### config.mk
export PLATFORM = ihp-sg13g2
export DESIGN_NAME = stat_accum_flat
export DESIGN_NICKNAME = d
export VERILOG_FILES = /design/src/rtl/stat_pkg.sv /design/src/rtl/stat_accum_if.sv /design/src/rtl/stat_mac.sv /design/src/rtl/stat_accum.sv /design/src/flat_wrapper.sv
export SDC_FILE = /design/constraint.sdc
export NUM_CORES = 1
export LEC_CHECK = 0
export BUFFER_PORTS_ARGS = -buffer_cell sg13g2_buf_1
export CORE_MARGIN = 25
export CORE_UTILIZATION = 58
export DETAILED_ROUTE_END_ITERATION = 8
export PLACE_DENSITY = 0.79
export RECOVER_POWER = 50
export SYNTH_ARGS = -nofsm -noshare
export SYNTH_HDL_FRONTEND = slang
export SYNTH_SLANG_ARGS = --single-unit
### constraint.sdc
create_clock -name clk -period 5.7 [get_ports clk]
set_input_delay 1.14 -clock clk [delete_from_list [all_inputs] [get_ports clk]]
set_output_delay 1.14 -clock clk [all_outputs]
set_load 0.005 [all_outputs]
### src/rtl/stat_pkg.sv
// Shared types, widths and the saturating adder for the sufficient-statistic accumulator.
package stat_pkg;

  typedef enum logic [1:0] {
    ST_IDLE,
    ST_ACCUM,
    ST_DRAIN,
    ST_DONE
  } state_t;

  localparam int N_W  = 16;  // sample count width
  localparam int S1_W = 16;  // first-order sums
  localparam int S2_W = 32;  // second-order sums

  // Adds with a ceiling of max; o_sat flags that the true sum exceeded it.
  function automatic logic [S2_W-1:0] sat_add(input  logic [S2_W-1:0] a,
                                               input  logic [S2_W-1:0] b,
                                               input  logic [S2_W-1:0] max,
                                               output logic            o_sat);
    logic [S2_W:0] sum;
    sum   = {1'b0, a} + {1'b0, b};
    o_sat = (sum > {1'b0, max});
    return o_sat ? max : sum[S2_W-1:0];
  endfunction

endpackage

### src/rtl/stat_accum_if.sv
// Sample stream in, statistics out. The master side feeds samples and consumes
// statistics; stat_accum sits on the slave side.
interface stat_accum_if #(parameter int DW = 8);
  logic                         s_valid;
  logic                         s_ready;
  logic [DW-1:0]                s_x;
  logic [DW-1:0]                s_y;
  logic                         stat_valid;
  logic                         stat_ready;
  logic [stat_pkg::N_W-1:0]     n;
  logic [stat_pkg::S1_W-1:0]    sig_x;
  logic [stat_pkg::S1_W-1:0]    sig_y;
  logic [stat_pkg::S2_W-1:0]    sig_xy;
  logic [stat_pkg::S2_W-1:0]    sig_x2;
  logic [stat_pkg::S2_W-1:0]    sig_y2;
  logic                         ovf;

  modport master (
    output s_valid, s_x, s_y, stat_ready,
    input  s_ready, stat_valid, n, sig_x, sig_y, sig_xy, sig_x2, sig_y2, ovf
  );

  modport slave (
    input  s_valid, s_x, s_y, stat_ready,
    output s_ready, stat_valid, n, sig_x, sig_y, sig_xy, sig_x2, sig_y2, ovf
  );
endinterface

### src/rtl/stat_mac.sv
// Stage 1: registers an accepted sample together with its three products.
module stat_mac #(
  parameter int DW = 8
) (
  input  logic            clk,
  input  logic            rst_n,
  input  logic            i_en,
  input  logic [DW-1:0]   i_x,
  input  logic [DW-1:0]   i_y,
  output logic            o_valid,
  output logic [DW-1:0]   o_x,
  output logic [DW-1:0]   o_y,
  output logic [2*DW-1:0] o_xx,
  output logic [2*DW-1:0] o_yy,
  output logic [2*DW-1:0] o_xy
);

  logic            r_valid;
  logic [DW-1:0]   r_x, r_y;
  logic [2*DW-1:0] r_xx, r_yy, r_xy;

  always_ff @(posedge clk or negedge rst_n) begin
    if (!rst_n) r_valid <= 1'b0;
    else        r_valid <= i_en;
  end

  // NOTE: data registers carry no reset; r_valid alone decides whether they are consumed.
  always_ff @(posedge clk) begin
    if (i_en) begin
      r_x  <= i_x;
      r_y  <= i_y;
      r_xx <= (2*DW)'(i_x) * (2*DW)'(i_x);
      r_yy <= (2*DW)'(i_y) * (2*DW)'(i_y);
      r_xy <= (2*DW)'(i_x) * (2*DW)'(i_y);
    end
  end

  assign o_valid = r_valid;
  assign o_x     = r_x;
  assign o_y     = r_y;
  assign o_xx    = r_xx;
  assign o_yy    = r_yy;
  assign o_xy    = r_xy;

endmodule

### src/rtl/stat_accum.sv
// Window controller and stage-2 saturating accumulators for n, Σx, Σy, Σxy, Σx², Σy².
module stat_accum
  import stat_pkg::*;
#(
  parameter int DW = 8
) (
  input  logic             clk,
  input  logic             rst_n,
  input  logic             start,
  input  logic [N_W-1:0]   win_len,
  output logic             busy,
  stat_accum_if.slave      bus
);

  localparam logic [S2_W-1:0] MAX_S1 = S2_W'({S1_W{1'b1}});
  localparam logic [S2_W-1:0] MAX_S2 = '1;

  state_t           r_state, w_next;
  logic [N_W-1:0]   r_len, r_cnt;
  logic             w_start_acc, w_accept, w_last;
  logic             w_m_valid;
  logic [DW-1:0]    w_m_x, w_m_y;
  logic [2*DW-1:0]  w_m_xx, w_m_yy, w_m_xy;
  logic [S1_W-1:0]  r_sx, r_sy, w_sx, w_sy;
  logic [S2_W-1:0]  r_sxy, r_sxx, r_syy, w_sxy, w_sxx, w_syy;
  logic             r_ovf;
  logic [4:0]       w_sat;

  assign w_start_acc = start && (r_state == ST_IDLE);
  assign bus.s_ready = (r_state == ST_ACCUM) && (r_cnt < r_len);
  assign w_accept    = bus.s_valid && bus.s_ready;
  assign w_last      = w_accept && (r_cnt == r_len - N_W'(1));

  stat_mac #(.DW(DW)) u_mac (
    .clk     (clk),
    .rst_n   (rst_n),
    .i_en    (w_accept),
    .i_x     (bus.s_x),
    .i_y     (bus.s_y),
    .o_valid (w_m_valid),
    .o_x     (w_m_x),
    .o_y     (w_m_y),
    .o_xx    (w_m_xx),
    .o_yy    (w_m_yy),
    .o_xy    (w_m_xy)
  );

  // NOTE: clocked state uses non-blocking assignments so every register samples pre-edge values.
  always_ff @(posedge clk or negedge rst_n) begin
    if (!rst_n) r_state <= ST_IDLE;
    else        r_state <= w_next;
  end

  // NOTE: w_next takes its default before the case so no path can infer a latch.
  always_comb begin
    w_next = r_state;
    case (r_state)
      ST_IDLE:  if (start) w_next = (win_len == '0) ? ST_DONE : ST_ACCUM;
      ST_ACCUM: if (w_last) w_next = ST_DRAIN;
      ST_DRAIN: w_next = ST_DONE;
      ST_DONE:  if (bus.stat_ready) w_next = ST_IDLE;
      default:  w_next = ST_IDLE;
    endcase
  end

  always_ff @(posedge clk or negedge rst_n) begin
    if (!rst_n) begin
      r_len <= '0;
      r_cnt <= '0;
    end else if (w_start_acc) begin
      r_len <= win_len;
      r_cnt <= '0;
    end else if (w_accept) begin
      r_cnt <= r_cnt + N_W'(1);
    end
  end

  always_comb begin
    w_sat = '0;
    w_sx  = S1_W'(sat_add(S2_W'(r_sx), S2_W'(w_m_x), MAX_S1, w_sat[0]));
    w_sy  = S1_W'(sat_add(S2_W'(r_sy), S2_W'(w_m_y), MAX_S1, w_sat[1]));
    w_sxy = sat_add(r_sxy, S2_W'(w_m_xy), MAX_S2, w_sat[2]);
    w_sxx = sat_add(r_sxx, S2_W'(w_m_xx), MAX_S2, w_sat[3]);
    w_syy = sat_add(r_syy, S2_W'(w_m_yy), MAX_S2, w_sat[4]);
  end

  // Sums clear only on an accepted start, so results hold through DONE and IDLE.
  always_ff @(posedge clk or negedge rst_n) begin
    if (!rst_n) begin
      r_sx <= '0; r_sy <= '0; r_sxy <= '0; r_sxx <= '0; r_syy <= '0;
      r_ovf <= 1'b0;
    end else if (w_start_acc) begin
      r_sx <= '0; r_sy <= '0; r_sxy <= '0; r_sxx <= '0; r_syy <= '0;
      r_ovf <= 1'b0;
    end else if (w_m_valid) begin
      r_sx  <= w_sx;
      r_sy  <= w_sy;
      r_sxy <= w_sxy;
      r_sxx <= w_sxx;
      r_syy <= w_syy;
      r_ovf <= r_ovf | (|w_sat);
    end
  end

  assign bus.stat_valid = (r_state == ST_DONE);
  assign busy           = (r_state != ST_IDLE);
  assign bus.n          = r_cnt;
  assign bus.sig_x      = r_sx;
  assign bus.sig_y      = r_sy;
  assign bus.sig_xy     = r_sxy;
  assign bus.sig_x2     = r_sxx;
  assign bus.sig_y2     = r_syy;
  assign bus.ovf        = r_ovf;

endmodule

### src/flat_wrapper.sv
// flat-port wrapper written by rule: the top's interface ports become plain ports
module stat_accum_flat import stat_pkg::*;
#(
  parameter int DW = 8
)
  (clk, rst_n, start, win_len, busy, bus_s_valid, bus_s_x, bus_s_y, bus_stat_ready, bus_s_ready, bus_stat_valid, bus_n, bus_sig_x, bus_sig_y, bus_sig_xy, bus_sig_x2, bus_sig_y2, bus_ovf);
  stat_accum_if #(.DW(DW)) bus_i ();
  input  logic clk;
  input  logic rst_n;
  input  logic start;
  input  logic [N_W-1:0] win_len;
  output logic busy;
  input wire logic [$bits(bus_i.s_valid)-1:0] bus_s_valid;
  input wire logic [$bits(bus_i.s_x)-1:0] bus_s_x;
  input wire logic [$bits(bus_i.s_y)-1:0] bus_s_y;
  input wire logic [$bits(bus_i.stat_ready)-1:0] bus_stat_ready;
  output wire logic [$bits(bus_i.s_ready)-1:0] bus_s_ready;
  output wire logic [$bits(bus_i.stat_valid)-1:0] bus_stat_valid;
  output wire logic [$bits(bus_i.n)-1:0] bus_n;
  output wire logic [$bits(bus_i.sig_x)-1:0] bus_sig_x;
  output wire logic [$bits(bus_i.sig_y)-1:0] bus_sig_y;
  output wire logic [$bits(bus_i.sig_xy)-1:0] bus_sig_xy;
  output wire logic [$bits(bus_i.sig_x2)-1:0] bus_sig_x2;
  output wire logic [$bits(bus_i.sig_y2)-1:0] bus_sig_y2;
  output wire logic [$bits(bus_i.ovf)-1:0] bus_ovf;
  assign bus_i.s_valid = bus_s_valid;
  assign bus_i.s_x = bus_s_x;
  assign bus_i.s_y = bus_s_y;
  assign bus_i.stat_ready = bus_stat_ready;
  assign bus_s_ready = bus_i.s_ready;
  assign bus_stat_valid = bus_i.stat_valid;
  assign bus_n = bus_i.n;
  assign bus_sig_x = bus_i.sig_x;
  assign bus_sig_y = bus_i.sig_y;
  assign bus_sig_xy = bus_i.sig_xy;
  assign bus_sig_x2 = bus_i.sig_x2;
  assign bus_sig_y2 = bus_i.sig_y2;
  assign bus_ovf = bus_i.ovf;
  stat_accum #(.DW(DW)) u_core (.clk(clk), .rst_n(rst_n), .start(start), .win_len(win_len), .busy(busy), .bus(bus_i));
endmodule
### ihp-sg13g2_excerpts/config.mk
# Excerpt of ihp-sg13g2/config.mk
# A value set with ?= is a default, which the design's own settings replace.
export DONT_USE_CELLS += \
sg13g2_lgcp_1 \
sg13g2_sighold \
sg13g2_slgcp_1 \
sg13g2_dfrbp_2
export CORE_MARGIN ?= 17.5
export PLACE_DENSITY ?= 0.65
export MIN_ROUTING_LAYER    ?= Metal2
export MAX_ROUTING_LAYER    ?= Metal5
### ihp-sg13g2_excerpts/tech.lef
# Excerpt of ihp-sg13g2/lef/sg13g2_tech.lef
LAYER Metal1
  TYPE ROUTING ;
  DIRECTION HORIZONTAL ;
  PITCH 0.42 ;
  WIDTH 0.16 ;
END Metal1
LAYER Metal2
  TYPE ROUTING ;
  DIRECTION VERTICAL ;
  PITCH 0.48 ;
  WIDTH 0.20 ;
END Metal2
LAYER Metal3
  TYPE ROUTING ;
  DIRECTION HORIZONTAL ;
  PITCH 0.42 ;
  WIDTH 0.20 ;
END Metal3
LAYER Metal4
  TYPE ROUTING ;
  DIRECTION VERTICAL ;
  PITCH 0.48 ;
  WIDTH 0.20 ;
END Metal4
LAYER Metal5
  TYPE ROUTING ;
  DIRECTION HORIZONTAL ;
  PITCH 0.42 ;
  WIDTH 0.20 ;
END Metal5
# Excerpt of ihp-sg13g2/lef/sg13g2_stdcell.lef
SITE CoreSite
  CLASS CORE ;
  SIZE 0.48 BY 3.78 ;
END CoreSite
### ihp-sg13g2_excerpts/setRC.tcl
# Excerpt of ihp-sg13g2/setRC.tcl
# Resistance in kohm and capacitance in pF, per um of wire. Final timing uses extracted values instead.
set_layer_rc -layer Metal2 -resistance 2.53519E-03 -capacitance 1.69121E-04
set_layer_rc -layer Metal3 -resistance 1.54329E-03 -capacitance 1.82832E-04
set_layer_rc -layer Metal4 -resistance 6.31424E-04 -capacitance 1.66454E-04
set_layer_rc -layer Metal5 -resistance 6.84051E-04 -capacitance 8.57431E-05
set_wire_rc -signal -resistance 2.07259E-03 -capacitance 1.73072E-04
set_wire_rc -clock -resistance 2.48603E-03 -capacitance 1.44812E-04
### ihp-sg13g2_excerpts/cells.lib
/* An excerpt, not the whole library; the values are those that the flow read. Cells: for some kinds
   of gate, the type with the most instances after synthesis (run 1). Some cells of the worst setup
   path after layout (run 1) are included. Some of that path's arcs have their delay table, with
   only the index points near the path's slews and loads. Where several tables fit an arc's edges,
   the slowest sets its delay; tables that set no delay on this path are left out. Everything else
   is left out. */
/* ihp-sg13g2/lib/sg13g2_stdcell_typ_1p20V_25C.lib */
library (sg13g2_stdcell_typ_1p20V_25C) {
  delay_model : table_lookup;
  capacitive_load_unit (1,pf);
  leakage_power_unit : "1pW";
  time_unit : "1ns";
  voltage_unit : "1V";
  nom_temperature : 25;
  nom_voltage : 1.2;
  operating_conditions (sg13g2_stdcell_typ_1p20V_25C) {
    process : 1;
    temperature : 25;
    voltage : 1.2;
  }
  lu_table_template (TIMING_DELAY_7x7ds1) {
    variable_1 : input_net_transition;
    variable_2 : total_output_net_capacitance;
  }
  cell (sg13g2_a221oi_1) {
    area : 14.5152;
    pin (Y) {
      direction : "output";
      function : "!((A1*A2)+(B1*B2)+C1)";
      max_capacitance : 0.3;
      timing () {
        related_pin : "A2";
        timing_sense : negative_unate;
        timing_type : combinational;
        when : "(A1 * B1 * !B2 * !C1)";
        cell_rise (TIMING_DELAY_7x7ds1) {
          index_1 ("0.0186, 0.0966");
          index_2 ("0.0234, 0.039");
          values ( \
            "0.318279, 0.455509", \
            "0.349803, 0.48724" \
          );
        }
      }
    }
    pin (A1) {
      direction : "input";
      capacitance : 0.00296655;
    }
    pin (A2) {
      direction : "input";
      capacitance : 0.00300247;
    }
    pin (B1) {
      direction : "input";
      capacitance : 0.00292453;
    }
    pin (B2) {
      direction : "input";
      capacitance : 0.00302059;
    }
    pin (C1) {
      direction : "input";
      capacitance : 0.0028559;
    }
  }
  cell (sg13g2_buf_1) {
    area : 7.2576;
    cell_leakage_power : 110.317;
    pin (X) {
      direction : "output";
      function : "A";
      max_capacitance : 0.3;
      timing () {
        related_pin : "A";
        timing_sense : positive_unate;
        timing_type : combinational;
        cell_rise (TIMING_DELAY_7x7ds1) {
          index_1 ("0.0186, 0.0966, 0.174, 0.3294");
          index_2 ("0.001, 0.0234, 0.039, 0.0648");
          values ( \
            "0.0497009, 0.115315, 0.158891, 0.230819", \
            "0.0829743, 0.149228, 0.192875, 0.26469", \
            "0.103788, 0.170779, 0.214343, 0.286279", \
            "0.132908, 0.202704, 0.246186, 0.317797" \
          );
        }
      }
    }
    pin (A) {
      direction : "input";
      capacitance : 0.00226339;
    }
  }
  cell (sg13g2_dfrbpq_1) {
    area : 48.9888;
    cell_leakage_power : 510.516;
    pin (Q) {
      direction : "output";
      function : "IQ";
      max_capacitance : 0.3;
    }
    pin (CLK) {
      direction : "input";
      capacitance : 0.00276968;
    }
    pin (D) {
      direction : "input";
      capacitance : 0.00141962;
    }
    pin (RESET_B) {
      direction : "input";
      capacitance : 0.00508666;
    }
    ff (IQ,IQN) {
      clear : "RESET_B'";
      clocked_on : "CLK";
      next_state : "D";
    }
  }
  cell (sg13g2_nand2_1) {
    area : 7.2576;
    cell_leakage_power : 81.2456;
    pin (Y) {
      direction : "output";
      function : "!(A*B)";
      max_capacitance : 0.3;
    }
    pin (A) {
      direction : "input";
      capacitance : 0.00288593;
    }
    pin (B) {
      direction : "input";
      capacitance : 0.00297812;
    }
  }
  cell (sg13g2_o21ai_1) {
    area : 9.072;
    cell_leakage_power : 126.64;
    pin (Y) {
      direction : "output";
      function : "!((A1+A2)*B1)";
      max_capacitance : 0.3;
      timing () {
        related_pin : "A2";
        timing_sense : negative_unate;
        timing_type : combinational;
        cell_fall (TIMING_DELAY_7x7ds1) {
          index_1 ("0.0186, 0.0966, 0.174");
          index_2 ("0.001, 0.0234, 0.039");
          values ( \
            "0.0393224, 0.133673, 0.19786", \
            "0.0625656, 0.168741, 0.233757", \
            "0.0752713, 0.197652, 0.26575" \
          );
        }
      }
    }
    pin (A1) {
      direction : "input";
      capacitance : 0.00337155;
    }
    pin (A2) {
      direction : "input";
      capacitance : 0.0033406;
    }
    pin (B1) {
      direction : "input";
      capacitance : 0.00320963;
    }
  }
  cell (sg13g2_xnor2_1) {
    area : 14.5152;
    pin (Y) {
      direction : "output";
      function : "!(A^B)";
      max_capacitance : 0.3;
      timing () {
        related_pin : "B";
        timing_sense : positive_unate;
        timing_type : combinational;
        when : "A";
        cell_rise (TIMING_DELAY_7x7ds1) {
          index_1 ("0.0966, 0.174");
          index_2 ("0.001, 0.0234, 0.039");
          values ( \
            "0.100331, 0.168662, 0.211868", \
            "0.121679, 0.190904, 0.234317" \
          );
        }
      }
    }
    pin (A) {
      direction : "input";
      capacitance : 0.00562179;
    }
    pin (B) {
      direction : "input";
      capacitance : 0.00508831;
    }
  }
}
# --- Cells and area after synthesis (run 1), for the excerpt's cell types ---
synth_cells_by_type:
  columns: ["cell_type", "count", "area_um2"]
  rows:
  - ["nand2_1", 310, 2249.9]
  - ["o21ai_1", 307, 2785.1]
  - ["dfrbpq_1", 224, 10973.5]
  - ["buf_1", 220, 1596.7]
  - ["xnor2_1", 162, 2351.5]
  - ["a221oi_1", 103, 1495.1]
  - ["types not in the excerpt (36)", 1352, 13348.5]
  - ["all cells", 2678, 34800.1]

# --- Slew, load and delay along the final worst setup path (run 1) ---
# Loads are pin plus wire capacitance. Wire resistance can move a delay away from a plain table lookup.
layout_launch:
  kind: "input to register"
  port_arrival_ns: 1.1400
layout_arcs:
  columns: ["cell_type", "arc", "edges", "wire_delay_in_ns", "input_slew_ns", "fanout", "load_cap_pF", "arc_delay_ns", "t_out_ns"]
  rows:
  - ["buf_1", "A to X", "rise to rise", 0.0000, 0.0001, 8, 0.0464, 0.1707, 1.3107]
  - ["buf_1", "A to X", "rise to rise", 0.0005, 0.1938, 8, 0.0357, 0.2089, 1.5201]
  - ["buf_1", "A to X", "rise to rise", 0.0007, 0.1516, 8, 0.0344, 0.1949, 1.7158]
  - ["buf_1", "A to X", "rise to rise", 0.0006, 0.1461, 7, 0.0290, 0.1785, 1.8948]
  - ["buf_1", "A to X", "rise to rise", 0.0002, 0.1244, 5, 0.0186, 0.1427, 2.0377]
  - ["buf_1", "A to X", "rise to rise", 0.0002, 0.0846, 6, 0.0265, 0.1527, 2.1906]
  - ["and2_1", "A to X", "rise to rise", 0.0001, 0.1142, 3, 0.0190, 0.1592, 2.3499]
  - ["a221oi_1", "C1 to Y", "rise to fall", 0.0003, 0.0886, 1, 0.0038, 0.0564, 2.4067]
  - ["inv_1", "A to Y", "fall to rise", 0.0000, 0.0836, 1, 0.0046, 0.0499, 2.4566]
  - ["a21oi_1", "B1 to Y", "rise to fall", 0.0000, 0.0384, 3, 0.0117, 0.0556, 2.5123]
  - ["or3_1", "A to X", "fall to fall", 0.0000, 0.0904, 2, 0.0090, 0.1845, 2.6968]
  - ["a221oi_1", "A2 to Y", "fall to rise", 0.0001, 0.0508, 4, 0.0274, 0.3662, 3.0631]
  - ["xnor2_1", "A to Y", "rise to fall", 0.0007, 0.3936, 2, 0.0094, 0.1862, 3.2499]
  - ["mux2_1", "A1 to X", "fall to fall", 0.0000, 0.1160, 1, 0.0058, 0.1508, 3.4008]
  - ["o21ai_1", "A2 to Y", "fall to rise", 0.0001, 0.0440, 2, 0.0095, 0.1286, 3.5295]
  - ["a22oi_1", "A2 to Y", "rise to fall", 0.0001, 0.1306, 3, 0.0139, 0.1495, 3.6791]
  - ["o21ai_1", "A2 to Y", "fall to rise", 0.0001, 0.1104, 1, 0.0059, 0.1281, 3.8073]
  - ["xnor2_1", "B to Y", "rise to rise", 0.0000, 0.1030, 1, 0.0046, 0.1131, 3.9205]
  - ["o21ai_1", "A2 to Y", "rise to fall", 0.0000, 0.0944, 1, 0.0019, 0.0660, 3.9865]
layout_path_end:
  t_arrival_ns: 3.9865
  t_required_ns: 5.8816
  path_slack_ns: 1.8951

==> flow_summary_export.csv, run 1 <==
group,metric,value,unit
power_and_ir_drop,power.density,206,nW/um2
timing,holdWs,0.285,ns
setup_path,critPathMaxFanout,8,
place,portBuffers,184,
setup_path,worstSetupEndpointType,"flip-flop",
timing,finalWorstSetupSlack,1.90,ns
timing,slew_viol_final,0,
setup_path,cpPeakStageDelay,0.37,ns
setup_path,start_kind,"input port",
worst_hold_path,hold_class,"reg -> reg",
yosys,ys_warn_count,1,
timing,period_share,66.8,%
clocking,cts_sinks,224,
die,rows,64,
die,n_tap_cell,0,
timing,drv_fanout,0,
setup_path,path_class,"in -> reg",
route,wl_per_cell,25.5,um
timing,fin_skew,0.00649,ns
global_routing,grt_max_degree,9,
clocking,postCtsSetupRepairBufs,0,
die,ios,185,
route,topRoutingLayerUsed,"Metal5",
power_and_ir_drop,vdd_drop_max,9150,uV
global_routing,overflow,0,
timing,finalSetupTns,0,ns
route,ant_nets,0,
power_and_ir_drop,p_leak,1600,nW
timing,rsz0062_at_grt,"no",
die,design.core.area,59100,um2
clocking,clk-insertion-delay-late,0.31,ns
run,cap_violations,0,
yosys,syn_inst,2678,
cells_and_area,diodes,0,
die,die_x,295,um
yosys,yosysTopAreaCell,"dfrbpq_1",
timing,setup_viol,0,
clocking,holdBufCountCts,0,
route,viasPerCell,6.64,
setup_path,path_cells,"buf_1, buf_1, buf_1, buf_1, buf_1, buf_1, and2_1, a221oi_1, inv_1, a21oi_1, or3_1, a221oi_1, xnor2_1, mux2_1, o21ai_1, a22oi_1, o21ai_1, xnor2_1, o21ai_1",
timing,hold_violations,0,
setup_path,crit_buf_inv,7,
cells_and_area,multi_input_area,19900,um2
cells_and_area,final_nets,2866,
place,dp_slack,1.66,ns
setup_path,worstPathRequired,5.88,ns
route,wl_metal4,3.67,mm
place,dp_hpwl,58.3,mm
clocking,clk_pin_slew,0.03,ns
setup_path,worstPathArrival,3.99,ns
global_routing,grtUsageTotal,10.5,%
die,fp.dieH,295,um
route,drc_errors,0,
route,dr_wl_metal3,32.0,mm
yosys,synth.distinct_cells,42,
yosys,synth.top_cell.area_share,31.5,%
yosys,ys_top_cells_by_count,"nand2_1, o21ai_1, dfrbpq_1, buf_1, nor2_1",
cells_and_area,regArea,11000,um2
route,drt_pass1_iterations,5,
timing,max_slew_margin,82.8,%
place,gp_congestion,0.517,
clocking,cts-buffers-inserted,33,
cells_and_area,syn2layout_area_growth,4.16,%
yosys,synth_area_leaders,"dfrbpq_1, o21ai_1, xnor2_1, nand2_1, a21oi_1",
yosys,dominantRegCellSynth,"dfrbpq_1",
yosys,ys_seq_area_share,31.5,%
yosys,syn_area_per_cell,13.0,um2
die,die-area,87000,um2
timing,fin_crit,3.80,ns
yosys,yosys_register_bits,224,
cells_and_area,layout-drive-gt1-share,2.19,%
yosys,netlist_area,34800,um2
clocking,clockBufferDepth,3,
route,vias,18800,
route,initialDrtViolationCount,1413,
global_routing,grt_pass1_wl,113,mm
clocking,cts_resized,0,
clocking,clockRootBuffer,"buf_8",
route,wl_metal2,36.4,mm
setup_path,path_delay_family,"buffers and inverters",
clocking,cts_tree,"built",
cells_and_area,fill_cells,3182,
yosys,yosys.cell_count.top_type,"nand2_1",
global_routing,antenna_found_initial,0,
setup_path,crit_top_cell,"buf_1",
die,start_util,58.9,%
clocking,ctsHtreeMaxLevel,2,
global_routing,grt_pass1_vias,17600,
cells_and_area,fin_util,61.3,%
run_status,status,"finished, final reports clean",
timing,maxClockFrequency,263,MHz
timing,tightest_slew,0.430,ns
route,wl,72.2,mm
setup_path,cpMaxStageDelayCell,"a221oi_1",
==> cell usage in the layout, fill, tap and decap left out <==
| cell type | n |
|---|---|
| a21o_1 | 32 |
| a21oi_1 | 178 |
| a21oi_2 | 7 |
| a221oi_1 | 103 |
| a22oi_1 | 50 |
| and2_1 | 100 |
| and2_2 | 1 |
| and3_1 | 24 |
| and3_2 | 3 |
| and4_1 | 16 |
| buf_1 | 376 |
| buf_16 | 28 |
| buf_8 | 5 |
| dfrbpq_1 | 224 |
| inv_1 | 136 |
| inv_2 | 2 |
| inv_4 | 2 |
| mux2_1 | 30 |
| mux2_2 | 1 |
| mux4_1 | 1 |
| nand2_1 | 310 |
| nand2_2 | 8 |
| nand2b_1 | 45 |
| nand3_1 | 84 |
| nand3b_1 | 15 |
| nand4_1 | 34 |
| nor2_1 | 213 |
| nor2_2 | 1 |
| nor2b_1 | 47 |
| nor3_1 | 79 |
| nor3_2 | 2 |
| nor4_1 | 23 |
| nor4_2 | 2 |
| o21ai_1 | 307 |
| or2_1 | 38 |
| or3_1 | 10 |
| or4_1 | 1 |
| tiehi | 60 |
| xnor2_1 | 162 |
| xor2_1 | 67 |
==> through the flow <==
stage / area (um2) / total power, mW / cells
floorplan: 35200 / 5.56 / 2737
global placement: 34900 / 6.10 / 2794
detailed placement: 34900 / 6.25 / 2794
CTS: 36200 / 7.47 / 2827
global route: 36200 / 7.95 / 2827
finish: 36200 / 7.48 / 2827
==> cells by family after synthesis <==
family	Yosys count	share of synthesized area [%]
DFF	224	31.5
buffers and inverters	459	11.1
xor gates and xnor gates	229	9.55
muxes	32	1.73
AOI/OAI and AO/OA	677	20.0
other	1	0.0209
and+or+nand+nor	1056	26.1
==> layout make-up <==
| class | count | share of cell area [%] |
|---|---|---|
| Clock buffer | 33 | 3.83 |
| Inverter | 140 | 2.14 |
| Multi-Input combinational cell | 1994 | 55.0 |
| Sequential cell | 224 | 30.3 |
| Tie cell | 60 | 1.20 |
| Timing Repair Buffer | 376 | 7.53 |
==> per-layer routing <==
layer   vias up  GRT usage (%)
Metal5        -              0
Metal4        8          0.234
Metal3      755           16.4
Metal2     8541           26.3
Metal1     9462              -
==> worst register-to-register path, stage by stage (launching register included) <==
cell and delay, ns:
dfrbpq_1 0.27, and3_2 0.22, a221oi_1 0.14, o21ai_1 0.13, nand4_1 0.22, o21ai_1 0.24, a221oi_1 0.24, o21ai_1 0.35
nand2_1 0.22, a21oi_2 0.20, buf_1 0.21, buf_1 0.22, o21ai_1 0.11, a221oi_1 0.16
==> power by group <==
group          total (mW)  internal (mW)  switching, mW
Clock                1.23          0.774          0.451
Sequential           3.42           2.96          0.456
Combinational        2.84           1.18           1.65
==> sequential cells by signal, indices dropped and copies added, names as in the netlist <==
signal and flops:
u_core.bus.n 16, u_core.bus.ovf 1, u_core.bus.sig_x 16, u_core.bus.sig_x2 32
u_core.bus.sig_xy 32, u_core.bus.sig_y 16, u_core.bus.sig_y2 32, u_core.r_len 16
u_core.r_state 2, u_core.u_mac.o_valid 1, u_core.u_mac.o_x 8, u_core.u_mac.o_xx 14
u_core.u_mac.o_xy 16, u_core.u_mac.o_y 8, u_core.u_mac.o_yy 14
==> path summary, 6_finish.rpt <==
kind                                             from                    end  slack, ns  cells after the start
worst max-delay path                       bus_s_x[3]  u_core.u_mac.o_xx[13]       1.90                     19
worst min-delay path            u_core.u_mac.o_xx[11]  u_core.u_mac.o_xx[11]       0.28                      2
worst max register to register    u_core.u_mac.o_x[0]  u_core.bus.sig_x2[11]       2.60                     13
worst min register to register  u_core.u_mac.o_xx[11]  u_core.u_mac.o_xx[11]       0.28                      2
max in group asynchronous                       rst_n   u_core.bus.sig_x2[9]       3.63                      4
min in group asynchronous                       rst_n  u_core.bus.sig_xy[12]       1.24                      1
Note: power is estimated with default switching activity, not from simulation.
==> inputs of run 2 (changes only) <==
clock period = 3.52 ns   (was 5.7 ns; I/O delays follow)
==> run 2 against run 1 <==
  * Die area did not move
  * Global-route usage rose by 0.23 points
  * Clock-buffer cell count did not move
  * Highest routed layer unchanged
  * Utilization rose by 0.33 points
  * Critical endpoint unchanged
  * Design area rose by 0.55%
  * Combinational power rose by 63%
  * Critical path type unchanged
  * Largest cell class unchanged
  * Clock skew rose by 0.0047 ns
  * Register-to-register slack got worse by 2.0 ns
  * Critical path depth did not move
  * First-iteration DRC count rose by 8.3%
==> flow_summary_export.csv, run 2 (synthesis results as in run 1) <==
group,metric,value,unit
setup_path,critPathMaxFanout,8,
timing,maxClockFrequency,315,MHz
cells_and_area,regArea,11000,um2
setup_path,crit_buf_inv,5,
global_routing,grtUsageTotal,10.7,%
run_status,status,"finished, final reports clean",
setup_path,path_delay_family,"compound AO/OA/AOI/OAI gates",
setup_path,r2r_start,"u_core.u_mac.o_x[0]",
setup_path,worstSetupEndpointType,"flip-flop",
clocking,cts_resized,0,
cells_and_area,stdcell_area,36400,um2
cells_and_area,multi_input_area,19900,um2
clocking,clockRootBuffer,"buf_8",
timing,tightest_slew,0.495,ns
route,wl_per_cell,25.7,um
die,start_util,58.9,%
route,vias,19000,
global_routing,grt_pass1_wl,116,mm
timing,finalSetupTns,0,ns
setup_path,cpPeakStageDelay,0.23,ns
power_and_ir_drop,power.density,333,nW/um2
place,gp_congestion,0.520,
timing,rsz0062_at_grt,"no",
setup_path,worstPathArrival,3.35,ns
worst_hold_path,hold_class,"reg -> reg",
timing,setup_viol,0,
global_routing,grt_max_degree,9,
timing,period_share,90.2,%
setup_path,path_class,"in -> reg",
die,rows,64,
route,dr_wl_metal3,32.4,mm
setup_path,cpMaxStageDelayCell,"a22oi_1",
timing,drv_fanout,0,
die,fp.dieH,295,um
clocking,cts_tree,"built",
setup_path,worstPathRequired,3.69,ns
setup_path,crit_top_cell,"buf_1",
clocking,ctsHtreeMaxLevel,2,
timing,slew_viol_final,0,
global_routing,antenna_found_initial,0,
route,wl_metal4,4.45,mm
timing,max_slew_margin,80.3,%
clocking,postCtsSetupRepairBufs,0,
place,portBuffers,184,
timing,fin_skew,0.0112,ns
place,placed_cell_area,35100,um2
power_and_ir_drop,p_leak,1590,nW
setup_path,worstSetupStartpoint,"bus_s_x[3]",
timing,fin_crit,3.18,ns
clocking,clk-insertion-delay-late,0.31,ns
cells_and_area,fill_cells,3226,
setup_path,worst-r2r-setup-slack,0.59,ns
cells_and_area,layout-drive-gt1-share,2.49,%
setup_path,r2r_end,"u_core.bus.sig_x2[11]",
die,die-area,87000,um2
place,dp_hpwl,59.2,mm
route,drc_errors,0,
run,cap_violations,0,
global_routing,grt_pass1_vias,18000,
route,wl,73.3,mm
power_and_ir_drop,vdd_drop_max,13000,uV
die,n_tap_cell,0,
die,die_x,295,um
global_routing,overflow,0,
route,drt_pass1_iterations,5,
setup_path,path_cells,"buf_1, buf_1, buf_1, buf_1, buf_1, nand2_1, a221oi_1, nor2_1, o21ai_1, o21ai_1, a22oi_1, nand2_1, nand2b_1, a21oi_1, or3_1, a22oi_1, o21ai_1, xnor2_1, o21ai_1",
cells_and_area,final_nets,2891,
cells_and_area,diodes,0,
route,ant_nets,0,
die,ios,185,
clocking,clk_pin_slew,0.03,ns
setup_path,rr_worst_depth,12,
cells_and_area,syn2layout_area_growth,4.73,%
setup_path,start_kind,"input port",
cells_and_area,final_cell_mix,"buf_1, nand2_1, o21ai_1",
die,design.core.area,59100,um2
timing,hold_violations,0,
cells_and_area,final_common_cell,"buf_1",
clocking,holdBufCountCts,0,
route,wl_metal2,36.4,mm
clocking,clockBufferDepth,3,
setup_path,cp.depth,19,
clocking,cts_sinks,224,
setup_path,endpoint,"u_core.u_mac.o_xx[13]",
route,initialDrtViolationCount,1530,
clocking,cts-buffers-inserted,33,
route,viasPerCell,6.67,
run 2: cell type report:
| class | instances | share of cell area, % |
|---|---|---|
| multi-input cells | 1994 | 54.7 |
| flip-flops and latches | 224 | 30.1 |
| repair buffers | 401 | 8.03 |
| clock buffers | 33 | 3.81 |
| inverters | 140 | 2.13 |
| tie cells | 60 | 1.19 |
run 2: metrics by stage:
stage,total power [mW],util [%],setup WS [ns],hold WS [ns],std cells
after floorplan,9.00,-,0.620,0.273,2737
after global placement,9.89,59.3,0.172,0.285,2819
after detailed placement,10.1,59.3,0.102,0.293,2819
after CTS,12.1,61.7,0.408,0.300,2852
after global routing,12.9,61.7,0.135,0.321,2852
final,12.2,61.7,0.343,0.299,2852
run 2: report_power, final:
part	switching [mW]	internal, mW	total (mW)
Clock	0.731	1.25	1.99
Combinational	2.71	1.92	4.63
Sequential	0.741	4.80	5.54
run 2: worst min path at each step:
stage,start,end,slack (ns),cells past startpoint
6_report,u_core.bus.sig_xy[25],u_core.bus.sig_xy[25],0.30,2
5_1_grt,u_core.bus.sig_xy[17],u_core.bus.sig_xy[17],0.32,2
4_1_cts,u_core.bus.sig_xy[25],u_core.bus.sig_xy[25],0.30,2
3_5_place_dp,u_core.bus.sig_y2[20],u_core.bus.sig_y2[20],0.29,2
3_3_place_gp,u_core.bus.sig_xy[17],u_core.bus.sig_xy[17],0.28,2
2_1_floorplan,u_core.u_mac.o_yy[8],u_core.u_mac.o_yy[8],0.27,2
run 2: worst reg2reg max path: stages (launching register included):
cell      delay (ns)
dfrbpq_1        0.26
and3_2          0.21
a221oi_1        0.12
o21ai_1         0.12
nand4_1         0.23
o21ai_1         0.25
a221oi_1        0.24
o21ai_1         0.37
nand2_1         0.23
a21oi_2         0.23
buf_1           0.24
o21ai_1         0.13
a221oi_1        0.17
run 2: layer usage:
layer / vias to the layer above / GRT usage (%) / part of all wire (%)
Metal3: 765 / 16.6 / 44
Metal2: 8750 / 26.8 / 50
Metal4: 2 / 0.527 / 6.1
Metal1: 9494 / - / -
Metal5: - / 0 / 0.020
==> inputs of run 3 (changes only) <==
--- a/config.mk
+++ b/config.mk
@@ -11,5 +11,4 @@
 export DETAILED_ROUTE_END_ITERATION = 8
 export PLACE_DENSITY = 0.79
-export RECOVER_POWER = 50
 export SYNTH_ARGS = -nofsm -noshare
 export SYNTH_HDL_FRONTEND = slang
==> constraint.sdc (replaced) <==
create_clock -name clk -period 3.52 [get_ports clk]
set_input_delay 0.528 -clock clk [delete_from_list [all_inputs] [get_ports clk]]
set_output_delay 0.528 -clock clk [all_outputs]
set_load 0.005 [all_outputs]
==> run 3 against run 2 <==
  * Global-route usage down 0.082 points
  * Flip-flop and latch count unchanged
  * Die area is the same
  * Clock-buffer cell count is the same
  * Critical path depth fell by 2
  * Utilization decreased by 0.13 points
  * Maximum frequency is 5.3% higher
  * Register-to-register slack barely moved
  * Via count decreased by 0.49%
  * Total power is 0.23% lower
  * Non-clock buffer count down 10
  * Critical path type unchanged
  * Critical endpoint is now u_core.u_mac.o_xy[11]
  * Largest power group unchanged
==> flow_summary_export.csv, run 3 (synthesis results as in run 1) <==
group,metric,value,unit
run,cap_violations,0,
place,place_inst,2809,
setup_path,cpPeakStageDelay,0.33,ns
setup_path,crit_top_cell,"buf_1",
cells_and_area,final_cell_mix,"buf_1, nand2_1, o21ai_1",
clocking,ctsHtreeMaxLevel,2,
cells_and_area,fill_cells,3189,
setup_path,critPathMaxFanout,8,
global_routing,antenna_found_initial,0,
cells_and_area,multi_input_area,19900,um2
timing,drv_fanout,0,
setup_path,worstPathArrival,3.20,ns
setup_path,path_delay_family,"compound AO/OA/AOI/OAI gates",
worst_hold_path,hold_class,"reg -> reg",
timing,hold_violations,0,
global_routing,grt_max_degree,9,
die,start_util,58.9,%
setup_path,worstPathRequired,3.71,ns
cells_and_area,fin_cells,2842,
clocking,holdBufCountCts,0,
clocking,cts_resized,0,
die,n_tap_cell,0,
timing,period_share,85.7,%
timing,rsz0062_at_grt,"no",
cells_and_area,final_nets,2881,
power_and_ir_drop,power.total,12.1,mW
setup_path,path_cells,"buf_1, buf_1, buf_1, inv_1, nor2_1, a221oi_1, a22oi_1, nor3_1, xor2_1, a21oi_1, o21ai_1, a221oi_1, nand4_1, a21oi_1, o21ai_1, xnor2_1, mux2_1",
clocking,clockRootBuffer,"buf_8",
clocking,clk-insertion-delay-late,0.31,ns
cells_and_area,stdcell_area,36400,um2
global_routing,grtUsageTotal,10.6,%
global_routing,grt_pass1_wl,115,mm
die,rows,64,
timing,fin_crit,3.02,ns
setup_path,worstSetupEndpointType,"flip-flop",
route,vias,18900,
timing,finalSetupTns,0,ns
clocking,clk_pin_slew,0.03,ns
clocking,postCtsSetupRepairBufs,0,
place,dp_hpwl,59.0,mm
place,placed_cell_area,35000,um2
timing,max_slew_margin,79.1,%
cells_and_area,final_common_cell,"buf_1",
clocking,cts_tree,"built",
setup_path,path_class,"in -> reg",
setup_path,rr_worst_depth,13,
cells_and_area,syn2layout_area_growth,4.51,%
clocking,cts-buffers-inserted,33,
setup_path,crit_buf_inv,4,
place,portBuffers,184,
setup_path,start_kind,"input port",
route,ant_nets,0,
place,gp_congestion,0.528,
route,viasPerCell,6.66,
cells_and_area,layout-drive-gt1-share,2.43,%
timing,maxClockFrequency,331,MHz
cells_and_area,regArea,11000,um2
setup_path,cpMaxStageDelayCell,"a221oi_1",
run_status,status,"finished, final reports clean",
route,drt_pass1_iterations,5,
power_and_ir_drop,p_leak,1590,nW
timing,tightest_slew,0.524,ns
setup_path,cp.depth,17,
power_and_ir_drop,power.density,333,nW/um2
die,ios,185,
route,wl,73.2,mm
route,initialDrtViolationCount,1451,
route,dr_wl_metal3,33.0,mm
route,drc_errors,0,
route,wl_per_cell,25.8,um
route,wl_metal2,36.9,mm
clocking,clockBufferDepth,3,
route,wl_metal4,3.20,mm
die,die_x,295,um
global_routing,grt_pass1_vias,17800,
die,design.core.area,59100,um2
timing,fin_skew,0.00643,ns
power_and_ir_drop,vdd_drop_max,8360,uV
setup_path,worst-r2r-setup-slack,0.59,ns
timing,slew_viol_final,0,
die,die-area,87000,um2
cells_and_area,diodes,0,
timing,setup_viol,0,
worst_hold_path,holdPathStages,2,
global_routing,overflow,0,
die,fp.dieH,295,um
clocking,cts_sinks,224,
==> run 3: cell count changes in the layout (fill, tap and decap cells not counted), sizes merged <==
cell,delta
buf,-10
==> run 3: metal layers <==
layer / GRT usage, % / vias up / part of all wire [%]
Metal5: 0 / - / 0.067
Metal4: 0 / 12 / 4.4
Metal3: 16.8 / 650 / 45
Metal2: 26.7 / 8772 / 50
Metal1: - / 9484 / -
==> run 3: power breakdown <==
part | switching, mW | internal [mW]
sequential | 0.737 | 4.80
clock | 0.725 | 1.25
combinational | 2.69 | 1.92
==> run 3: worst paths after layout <==
path | start | to
max reg2reg | u_core.u_mac.o_x[0] | u_core.bus.sig_x2[4]
min in group asynchronous | rst_n | u_core.bus.n[8]
max | bus_s_y[2] | u_core.u_mac.o_xy[11]
min reg2reg | u_core.bus.sig_x2[31] | u_core.bus.sig_x2[31]
min | u_core.bus.sig_x2[31] | u_core.bus.sig_x2[31]
max in group asynchronous | rst_n | u_core.bus.n[2]
==> run 3: metrics by stage <==
stage	setup slack, ns	utilization [%]	hold slack (ns)
3_3_place_gp	0.368	59.2	0.286
2_1_floorplan	0.796	-	0.273
6_report	0.503	61.5	0.304
5_1_grt	0.210	61.5	0.315
4_1_cts	0.554	61.5	0.301
3_5_place_dp	0.226	59.2	0.291
==> run 3: cell type report <==
type	count	area share, %
repair buffers	391	7.84
multi-input cells	1994	54.8
clock buffers	33	3.82
flip-flops and latches	224	30.2
tie cells	60	1.20
inverters	140	2.14
==> run 3: tightest hold or removal path, stage by stage (launching register included) <==
cell and delay [ns]:
dfrbpq_1 0.19, a21oi_1 0.05, nor2_1 0.03
